### config.mk
export PLATFORM = asap7
export DESIGN_NAME = mem_bus_arbiter
export DESIGN_NICKNAME = d
export VERILOG_FILES = /design/src/rtl/mem_bus_arbiter.sv
export SDC_FILE = /design/constraint.sdc
export NUM_CORES = 1
export LEC_CHECK = 0
export ABC_AREA = 0
export BUFFER_PORTS_ARGS = -buffer_cell BUFx2_ASAP7_75t_R
export CORE_ASPECT_RATIO = 1.75
export CORE_UTILIZATION = 38
export CORNER = BC
export CTS_CLUSTER_SIZE = 8
export DETAILED_ROUTE_END_ITERATION = 12
export PLACE_DENSITY_LB_ADDON = 0.25
export SLEW_MARGIN = 25
export SYNTH_ARGS = -nofsm -noshare
export SYNTH_HDL_FRONTEND = slang
export SYNTH_SLANG_ARGS = --single-unit
### constraint.sdc
# times in ps, capacitances in fF
create_clock -name clk -period 170 [get_ports clk]
set_input_delay 17 -clock clk [delete_from_list [all_inputs] [get_ports clk]]
set_output_delay 17 -clock clk [all_outputs]
set_load 0.5 [all_outputs]
### src/rtl/mem_bus_arbiter.sv
// rtl/mem_bus_arbiter.sv - CPU/DMA memory port arbiter with DMA streak guarantee and bounded lock
// CPU wins ties until CPU_STREAK_MAX consecutive wins; DMA may then lock the bus for up to DMA_LOCK_MAX grants.
module mem_bus_arbiter #(
    parameter int ADDR_WIDTH     = 16,
    parameter int DATA_WIDTH     = 8,
    parameter int CPU_STREAK_MAX = 4,
    parameter int DMA_LOCK_MAX   = 8
) (
    input  logic                  clk,
    input  logic                  reset,
    input  logic                  cpu_req,
    input  logic                  cpu_we,
    input  logic [ADDR_WIDTH-1:0] cpu_addr,
    input  logic [DATA_WIDTH-1:0] cpu_wdata,
    output logic                  cpu_gnt,
    output logic                  cpu_rvalid,
    input  logic                  dma_req,
    input  logic                  dma_we,
    input  logic [ADDR_WIDTH-1:0] dma_addr,
    input  logic [DATA_WIDTH-1:0] dma_wdata,
    input  logic                  dma_lock,
    output logic                  dma_gnt,
    output logic                  dma_rvalid,
    output logic                  mem_en,
    output logic                  mem_we,
    output logic [ADDR_WIDTH-1:0] mem_addr,
    output logic [DATA_WIDTH-1:0] mem_wdata,
    input  logic [DATA_WIDTH-1:0] mem_rdata,
    output logic [DATA_WIDTH-1:0] rdata
);
    localparam int SW = $clog2(CPU_STREAK_MAX + 1);
    localparam int LW = $clog2(DMA_LOCK_MAX + 1);
    localparam logic [SW-1:0] STREAK_MAX = SW'(CPU_STREAK_MAX);
    localparam logic [LW-1:0] LOCK_MAX   = LW'(DMA_LOCK_MAX);

    typedef enum logic {
        ST_ARB        = 1'b0,
        ST_DMA_LOCKED = 1'b1
    } state_t;

    state_t        r_state;
    state_t        w_state_nxt;
    logic [SW-1:0] r_streak;
    logic [SW-1:0] w_streak_nxt;
    logic [LW-1:0] r_lock_cnt;
    logic [LW-1:0] w_lock_nxt;
    logic [LW-1:0] w_lock_inc;
    logic          r_cpu_rv;
    logic          r_dma_rv;
    logic          w_cpu_gnt;
    logic          w_dma_gnt;

    assign w_lock_inc = r_lock_cnt + LW'(1);

    always_ff @(posedge clk) begin
        if (reset) begin
            r_state    <= ST_ARB;
            r_streak   <= '0;
            r_lock_cnt <= '0;
            r_cpu_rv   <= 1'b0;
            r_dma_rv   <= 1'b0;
        end else begin
            r_state    <= w_state_nxt;
            r_streak   <= w_streak_nxt;
            r_lock_cnt <= w_lock_nxt;
            r_cpu_rv   <= w_cpu_gnt & ~cpu_we;
            r_dma_rv   <= w_dma_gnt & ~dma_we;
        end
    end

    always_comb begin
        w_cpu_gnt    = 1'b0;
        w_dma_gnt    = 1'b0;
        w_state_nxt  = r_state;
        w_streak_nxt = r_streak;
        w_lock_nxt   = r_lock_cnt;
        if (!reset) begin
            case (r_state)
                ST_ARB: begin
                    if (cpu_req && dma_req) begin
                        w_dma_gnt = (r_streak == STREAK_MAX);
                        w_cpu_gnt = ~w_dma_gnt;
                    end else begin
                        w_cpu_gnt = cpu_req;
                        w_dma_gnt = dma_req;
                    end
                    // streak counts only CPU wins that made DMA wait
                    if (w_dma_gnt || !dma_req) begin
                        w_streak_nxt = '0;
                    end else if (w_cpu_gnt && (r_streak != STREAK_MAX)) begin
                        w_streak_nxt = r_streak + SW'(1);
                    end
                    if (w_dma_gnt && dma_lock && (DMA_LOCK_MAX > 1)) begin
                        w_state_nxt = ST_DMA_LOCKED;
                        w_lock_nxt  = LW'(1);
                    end
                end
                ST_DMA_LOCKED: begin
                    w_dma_gnt = dma_req;
                    if (!dma_req || !dma_lock || (w_lock_inc == LOCK_MAX)) begin
                        w_state_nxt  = ST_ARB;
                        w_lock_nxt   = '0;
                        w_streak_nxt = '0;
                    end else begin
                        w_lock_nxt = w_lock_inc;
                    end
                end
                default: begin
                    w_state_nxt = ST_ARB;
                end
            endcase
        end
    end

    assign cpu_gnt   = w_cpu_gnt;
    assign dma_gnt   = w_dma_gnt;
    assign mem_en    = w_cpu_gnt | w_dma_gnt;
    assign mem_we    = (w_cpu_gnt & cpu_we) | (w_dma_gnt & dma_we);
    assign mem_addr  = w_cpu_gnt ? cpu_addr  : (w_dma_gnt ? dma_addr  : '0);
    assign mem_wdata = w_cpu_gnt ? cpu_wdata : (w_dma_gnt ? dma_wdata : '0);
    // a read granted just before reset must not report valid while reset is held
    assign cpu_rvalid = r_cpu_rv & ~reset;
    assign dma_rvalid = r_dma_rv & ~reset;
    assign rdata      = mem_rdata;
endmodule

After elaboration in Yosys (flattened, before gate mapping). Index checks and enable logic that the tools add are counted.

Register bits after elaboration: 10. Output and inout bits: 38. Word-level logic and storage cells: 59.

$add $sub $neg: 2. Eq/ne operators: 6. Multiplexer cells: 24. Bitwise logic cells: 13. Reduce and logical (&&, ||, !) cells: 9.

Operators by type and width (count): $mux W16 (2); $mux W8 (2); $mux W1 (11); $mux W3 (3); $mux W4 (2); $pmux W4 S2 (1); $and A1 B1 Y1 (6); $ne A3 B3 Y1 const B (2); $pmux W3 S2 (1); $not A1 Y1 (5); $add A4 B1 Y4 const B (1); $eq A4 B4 Y1 const B (1); $pmux W1 S2 (2); $add A3 B1 Y3 const B (1); $eq A3 B3 Y1 const B (1); $logic_and A1 B1 Y1 (3); $logic_or A1 B1 Y1 (3); $logic_not A1 Y1 (2); $ne A2 B1 Y1 const B (1); $ne A2 B2 Y1 const B (1); $or A1 B1 Y1 (2); $reduce_and A2 Y1 (1).

Logic depth before layout (Yosys ltp). Gate-level depths: netlist of the first run.

Depth after elaboration: 9. Mapped depth: 7. Mapped depth without buffers: 4.

Least setup slack after synthesis of the first run. No wires, ideal clock.

Path kind: reg2out. Start: register r_state. End: output port mem_addr[0]. Data arrival time: 148.6 ps. Required time: 153.0 ps. Slack: 4.4 ps. Stages on the path, launching flop included: 7. Buffers on the path: 2. Path through: DFFHQNx1 AND2x4 OA21x2 NOR3x2 BUFx6f BUFx12f AO22x2.

Longest elaborated chain between the ends: 5. Elaborated cells between the ends (all ways): 7.

Ends and longest elaborated chain: start, declared (line 41) `state_t r_state;`; start signal, assigned (line 63) `r_state <= w_state_nxt;`; $not A1 Y1; $pmux W1 S2 (line 78) `case (r_state)`; $mux W1 (line 77) `if (!reset) begin`; $mux W16 (line 119) `assign mem_addr = w_cpu_gnt ? cpu_addr : (w_dma_gnt ? dma_addr : '0);`; $mux W16 (*) (line 119); end, declared (line 26) `output logic [ADDR_WIDTH-1:0] mem_addr,`.

Mark *: on every way between the ends. The rest lies on a longest branch, timed or not.

Final worst setup path of the first run.
Start: register r_streak[0]. End: output port mem_wdata[6].

Longest elaborated chain between the ends: 8. Elaborated cells between the ends (all ways): 14.

Ends and longest elaborated chain: start, declared (line 43) `logic [SW-1:0] r_streak;`; start signal, assigned (line 64) `r_streak <= w_streak_nxt;`; $eq A3 B3 Y1 (*) (line 81) `w_dma_gnt = (r_streak == STREAK_MAX);`; $mux W1 or $not A1 Y1 (tied branches) (line 80, 82); $mux W1, on equally long branches (line 78, 80); $mux W1, on equally long branches (line 77, 78); $pmux W1 S2 or $mux W1 (tied branches) (line 78, 77); $mux W1, on equally long branches (line 77, 78); $mux W8 or $mux W1 (tied branches) (line 120, 77); $mux W8 (*) (line 120) `assign mem_wdata = w_cpu_gnt ? cpu_wdata : (w_dma_gnt ? dma_wdata : '0);`; end, declared (line 27) `output logic [DATA_WIDTH-1:0] mem_wdata,`.

Mark *: on every way between the ends. The rest lies on a longest branch, timed or not. The select of a mux whose other input is x is not followed.

==> run_results.csv, run 1 <==
group,metric,value,unit
drt,routed_wl,437,um
placement,port_buffers,84,
drt,m3_length,228,um
synthesis,ys_dominant_reg_cell,"DFFHQNx1",
synthesis,ys_seq_area_share,22.1,%
layout,antenna_cells,0,
layout,finalInstanceArea,21.3,sq um
placement,dpl-instance-area,20.2,sq um
synthesis,synth_seq_cells,10,
sta,slew_viol_final,0,
drt,viasPerCell,5.80,
drt,m4_length,47,um
synthesis,synth.most_common_cell,"AO22x1",
pwr,ir_worst_vdd,0.00405,V
sta,fin_crit_sh,113,%
drt,num_vias,1422,
setup_path,cp_max_fo,15,
layout,seq_area,2.92,sq um
clocking,clock_path_buffers,2,
layout,fin_nets,254,
clocking,clk_latency,29,ps
sta,hold_viol,0,
sta,max_freq,5190,MHz
global_routing,grt_overflow,0,
worst_hold_path,hp-class,"in -> reg",
clocking,clock_sinks,10,
placement,dp.cells,240,
run_status,violations,"setup timing",
setup_path,worstSetupPathType,"reg -> out",
sta,tightest_slew,50.4,ps
layout,finish.utilization,64.3,%
drt,post_drt_wl_per_cell,1.78,um
layout,fin_cells,245,
global_routing,grt_start_max_net_pins,16,
synthesis,yosysUniqueCellTypes,26,
clocking,htree_levels,1,
global_routing,grt_pass1_vias,1503,
floorplan,io_pins,101,
floorplan,initial_core_util,39.9,%
drt,drc,0,
clocking,cts_made_buffers,3,
clocking,postCtsHoldBufs,0,
sta,maxSlewHeadroom,84.3,%
setup_path,rrSetupSlack,24,ps
floorplan,die_area,63.1,sq um
global_routing,grt_usage,8.42,%
sta,setup_viol,28,
layout,multi_input_area,8.69,sq um
drt,first_iter_violations,14,
synthesis,synth.largest_area_cell,"DFFHQNx1",
drt,m2Wirelength,110,um
synthesis,yosysWarnings,1,
run_status,status,"complete, but fails checks",
synthesis,synth_top_cells_by_area,"DFFHQNx1, AO22x2, AO22x1",
floorplan,rows,28,
pwr,cellPowerDensity,11900,mW/mm^2
setup_path,worstPathArrival,176,ps
sta,layout_setup_ws,-22.8,ps
synthesis,synth-async-reset-ratio,0,%
clocking,cts_tree,"done",
floorplan,coreArea,33.1,sq um
synthesis,netlist_instances,106,
synthesis,synth.cells.most_frequent,"AO22x1, AO22x2, INVx1",
drt,drtAntennaViolNets,0,
placement,place_hpwl,370,um
setup_path,worstPathRequired,153,ps
synthesis,avgSynthCellArea,0.124,sq um
synthesis,syn-num-nets,169,
clocking,root_buffer,"BUFx2",
sta,finalCriticalPeriod,193,ps
clocking,clk_pin_slew,14,ps
sta,rsz0062_at_grt,"true",
placement,globalplace.congestion,0.607,
layout,nFillCells,189,
worst_hold_path,min_path_cells,3,
setup_path,reg2reg_depth,5,
job,cap_violations,0,
setup_path,worstSetupEndpointType,"output port",
layout,area_growth,61.3,%
floorplan,fp.dieH,9.79,um
drt,first_pass_iters,4,
floorplan,die-width,6.45,um
setup_path,cp-start-kind,"flop",
layout,drive_gt1_share,70.9,%
synthesis,syn_area,13.2,sq um
pwr,p_leak,13.1,nW
sta,finalClockSkew,1.51,ps
global_routing,grt_pass1_wl,677,um
synthesis,synth_top_area_share,22.1,%
==> state kept, by name, indices dropped and copies added, names as in the netlist <==
register and cells:
r_cpu_rv 1, r_streak 3, r_dma_rv 1, r_lock_cnt 4, r_state 1
==> cells by family (layout without fill, tap and decap cells) <==
kind of cell / Yosys count / after routing / synth area share [%]
AO/OA/AOI/OAI: 41 / 41 / 39.3
AND/OR/NAND/NOR: 27 / 29 / 21.7
buffers and inverters: 27 / 108 / 15.7
flip-flops: 10 / 10 / 22.1
XOR/XNOR: 1 / 1 / 1.22
==> layout make-up <==
type | instances | share of cell area [%]
multi-input combinational | 71 | 40.9
timing repair buffer | 93 | 34.2
sequential | 10 | 13.7
tap | 56 | 7.68
inverter | 12 | 2.47
clock buffer | 3 | 1.03
==> worst paths after layout <==
check	from	end
max	r_streak[0]$_SDFFE_PP0P_	mem_wdata[6]
min	cpu_we	r_cpu_rv$_SDFF_PP0_
max reg2reg	r_state$_SDFF_PP0_	r_streak[2]$_SDFFE_PP0P_
min reg2reg	r_lock_cnt[1]$_SDFFE_PP0P_	r_lock_cnt[1]$_SDFFE_PP0P_
==> power by group <==
group	internal [W]	switching [W]
Sequential	0.0000911	0.00000137
Combinational	0.0000663	0.0000384
Clock	0.0000238	0.0000309
Total	0.000181	0.0000707
==> stage by stage <==
stage	setup slack [ps]	hold slack, ps	power [W]	TNS [ps]
global placement	4.36	34.0	0.000189	0
finish	-22.8	4.66	0.000252	-554
floorplan	4.37	23.8	0.000145	0
global route	-30.0	3.18	0.000260	-734
CTS	-22.3	4.28	0.000251	-548
detailed placement	2.21	34.0	0.000190	0
==> worst max-delay path, cell delays in order (launching register included) <==
cell      delay [ps]
DFFHQNx1          45
NAND2x2           13
OA21x2            26
NOR3x2            23
AO22x1            24
BUFx2             14
==> placed cells by master, fill, tap and decap left out, types with 4 or more instances in the layout <==
cell type,n
AO22x1,13
OA211x2,4
AND2x2,6
OA21x2,6
AO22x2,12
INVx1,12
DFFHQNx1,10
NOR2x1,4
BUFx3,34
BUFx2,62
==> layer usage <==
layer,part of all wire (%),global-route usage [%],vias up
M7,0,0,-
M6,0,0,0
M5,12,7.00,2
M4,11,5.06,72
M3,52,17.4,121
M2,25,11.9,677
M1,-,-,550
==> repair_timing <==
item | CTS | global route
setup endpoints to repair | 28 | 28
pin swaps | 2 | 0
setup buffers | 0 | 0
endpoints found under the hold margin | 0 | 0
resized for setup | 25 | 2
cloned | 2 | 0
No activity file was read; power rests on OpenSTA's default activity.
==> run 2, diff against run 1 <==
ABC_AREA = 1   (was 0)
ABC_CLOCK_PERIOD_IN_PS = 170   (was not set)
CORE_UTILIZATION = 42   (was 38)
==> run_results.csv, run 2 <==
group,metric,value,unit
run_status,status,"complete, but fails checks",
run_status,violations,"setup timing",
sta,finalClockSkew,1.68,ps
placement,globalplace.congestion,0.554,
sta,slew_viol_final,0,
synthesis,synth_top_area_share,19.5,%
drt,m4_length,83,um
synthesis,syn-num-nets,225,
sta,rsz0062_at_grt,"true",
pwr,cellPowerDensity,11100,mW/mm^2
drt,post_drt_wl_per_cell,1.27,um
clocking,root_buffer,"BUFx2",
layout,multi_input_area,10.9,sq um
floorplan,die-width,6.78,um
worst_hold_path,hp-class,"in -> reg",
clocking,cts_tree,"done",
pwr,comb_power_share,43.0,%
clocking,clock_sinks,10,
sta,max_freq,5010,MHz
floorplan,initial_core_util,43.6,%
floorplan,rows,30,
global_routing,grt_pass1_vias,1632,
drt,m3_length,174,um
synthesis,synth_seq_cells,10,
setup_path,worstSetupEndpointType,"output port",
setup_path,cp_common_cell,"NAND2x1",
pwr,p_leak,16.3,nW
setup_path,crit_chain,"INVx3, NOR2x2, NAND2x1, AOI21x1, BUFx6f, NAND2x1, OAI21x1, BUFx2",
setup_path,cp_slowest_cell,"DFFHQNx2",
layout,nFillCells,237,
placement,place_hpwl,360,um
layout,fin_cells,316,
sta,hold_viol,0,
setup_path,cp_max_fo,18,
synthesis,avgSynthCellArea,0.104,sq um
synthesis,yosysWarnings,1,
pwr,intPower,0.000194,W
placement,dp.cells,305,
layout,final_cell_mix,"BUFx2, NAND2x1, INVx1",
global_routing,grt_overflow,0,
synthesis,syn_area,16.8,sq um
layout,seq_area,2.95,sq um
floorplan,fp.dieH,10.4,um
global_routing,grt_pass1_wl,672,um
drt,routed_wl,401,um
layout,largest_registers,"r_lock_cnt x4, r_streak x3",
pwr,seqPwrFrac,32.4,%
drt,num_vias,1563,
synthesis,netlist_instances,162,
sta,tightest_slew,66.5,ps
floorplan,die_area,70.2,sq um
drt,viasPerCell,4.95,
clocking,htree_levels,1,
layout,largest_register_ff_count,4,
floorplan,coreArea,38.5,sq um
layout,finalInstanceArea,25.9,sq um
setup_path,worstPathArrival,183,ps
drt,first_iter_violations,8,
pwr,ir_worst_vdd,0.00578,V
sta,finalCriticalPeriod,200,ps
sta,fin_crit_sh,118,%
setup_path,cp-start-kind,"flop",
placement,dpl-instance-area,24.8,sq um
pwr,p_sw,0.0000927,W
drt,drtAntennaViolNets,0,
sta,setup_viol,27,
drt,first_pass_iters,2,
synthesis,synth.cells.most_frequent,"NAND2x1, INVx1, OAI21x1",
pwr,p_sw_share,32.3,%
global_routing,grt_usage,7.40,%
pwr,power.total,0.000287,W
synthesis,ys_dominant_reg_cell,"DFFHQNx1",
sta,maxSlewHeadroom,79.2,%
setup_path,cp_slowest_stage_delay,47,ps
layout,largest-register,"r_lock_cnt",
layout,layout_commonest_cell,"BUFx2",
placement,port_buffers,84,
synthesis,ys_seq_area_share,17.4,%
floorplan,io_pins,101,
layout,antenna_cells,0,
setup_path,worstPathRequired,153,ps
placement,pre_cts_slack,8.19,ps
synthesis,yosysUniqueCellTypes,18,
pwr,p_clk_share,24.7,%
global_routing,grt_start_max_net_pins,19,
layout,fin_nets,320,
clocking,cts_made_buffers,3,
drt,drc,0,
drt,m2Wirelength,108,um
clocking,clock_path_buffers,2,
synthesis,synth_top_cells_by_area,"OAI21x1, NAND2x1, DFFHQNx1",
sta,layout_setup_ws,-29.8,ps
clocking,clk_latency,30,ps
setup_path,worstSetupPathType,"reg -> out",
clocking,clk_pin_slew,15,ps
layout,drive_gt1_share,47.7,%
layout,area_growth,54.5,%
synthesis,synth.largest_area_cell,"OAI21x1",
synthesis,synth-async-reset-ratio,0,%
job,cap_violations,0,
synthesis,synth.most_common_cell,"NAND2x1",
-- run 2: cell types whose count changed in the layout (fill, tap and decap cells not counted), sizes merged, moves of 3 or more --
cell   delta
OA211     -4
AO22     -25
INV      +24
AND3      -4
AOI21     +7
OAI21    +28
BUF      +14
NOR2      +6
OA21      -6
AND2      -5
NAND2    +35
OR3       -3
AO32      -3
NAND3     +9
-- run 2: worst paths after layout --
check                             startpoint                         end  slack (ps)  cells past startpoint
setup reg to reg          r_state$_SDFF_PP0_  r_lock_cnt[2]$_SDFFE_PP0P_          20                      5
hold reg to reg   r_lock_cnt[0]$_SDFFE_PP0P_  r_lock_cnt[0]$_SDFFE_PP0P_          53                      2
hold / removal                      dma_lock  r_lock_cnt[0]$_SDFFE_PP0P_         0.9                      3
setup / recovery          r_state$_SDFF_PP0_                      mem_we         -30                      8
-- run 2: power by group through the flow --
stage	clock, W	combinational, W	sequential [W]
floorplan	0	0.0000624	0.0000962
global placement	0	0.000117	0.0000959
detailed placement	0	0.000118	0.0000959
CTS	0.0000723	0.000122	0.0000929
global route	0.0000755	0.000129	0.0000928
finish	0.0000708	0.000123	0.0000929
-- run 2: critical path, delay by kind of cell (launching register included) --
| family | cells | cell delay, ps |
|---|---|---|
| buffers and inverters | 3 | 44 |
| AOI/OAI and AO/OA | 2 | 20 |
| and+or+nand+nor | 3 | 34 |
| DFF | 1 | 47 |
-- run 2: what timing repair did --
| item | in CTS | in global routing |
|---|---|---|
| endpoints found under the hold margin | 1 | 0 |
| cloned | 0 | 0 |
| setup buffers | 5 | 1 |
| setup endpoints to repair | 28 | 28 |
| hold buffers | 1 | 0 |
| gates resized for setup | 2 | 3 |
-- run 2: cell families after synthesis --
family	share of synthesized area (%)
AND/OR/NAND/NOR	35.5
flip-flops	17.4
buffers and inverters	18.4
AO/OA/AOI/OAI	26.8
XOR/XNOR	1.91
-- run 2: layout make-up --
class	count	area share [%]
multi-input cells	100	42.0
clock buffers	4	1.29
inverters	36	6.30
repair buffers	106	32.3
flip-flops and latches	10	11.4
well taps	60	6.75
-- run 2: metrics by stage --
step                      utilization (%)  hold slack, ps  TNS, ps
after detailed placement             64.5            27.7        0
final                                67.3           0.870     -680
after global routing                 67.3            1.25     -849
after CTS                            66.8           0.204     -669
after global placement               64.5            27.4        0
after floorplan                         -            13.4    -24.5
-- run 2: metal layers --
layer  GRT usage (%)  vias up
M1                 -      671
M4              8.42       52
M6             0.204        0
M3              13.1      116
M5              4.00        2
M7                 0        -
M2              11.5      722
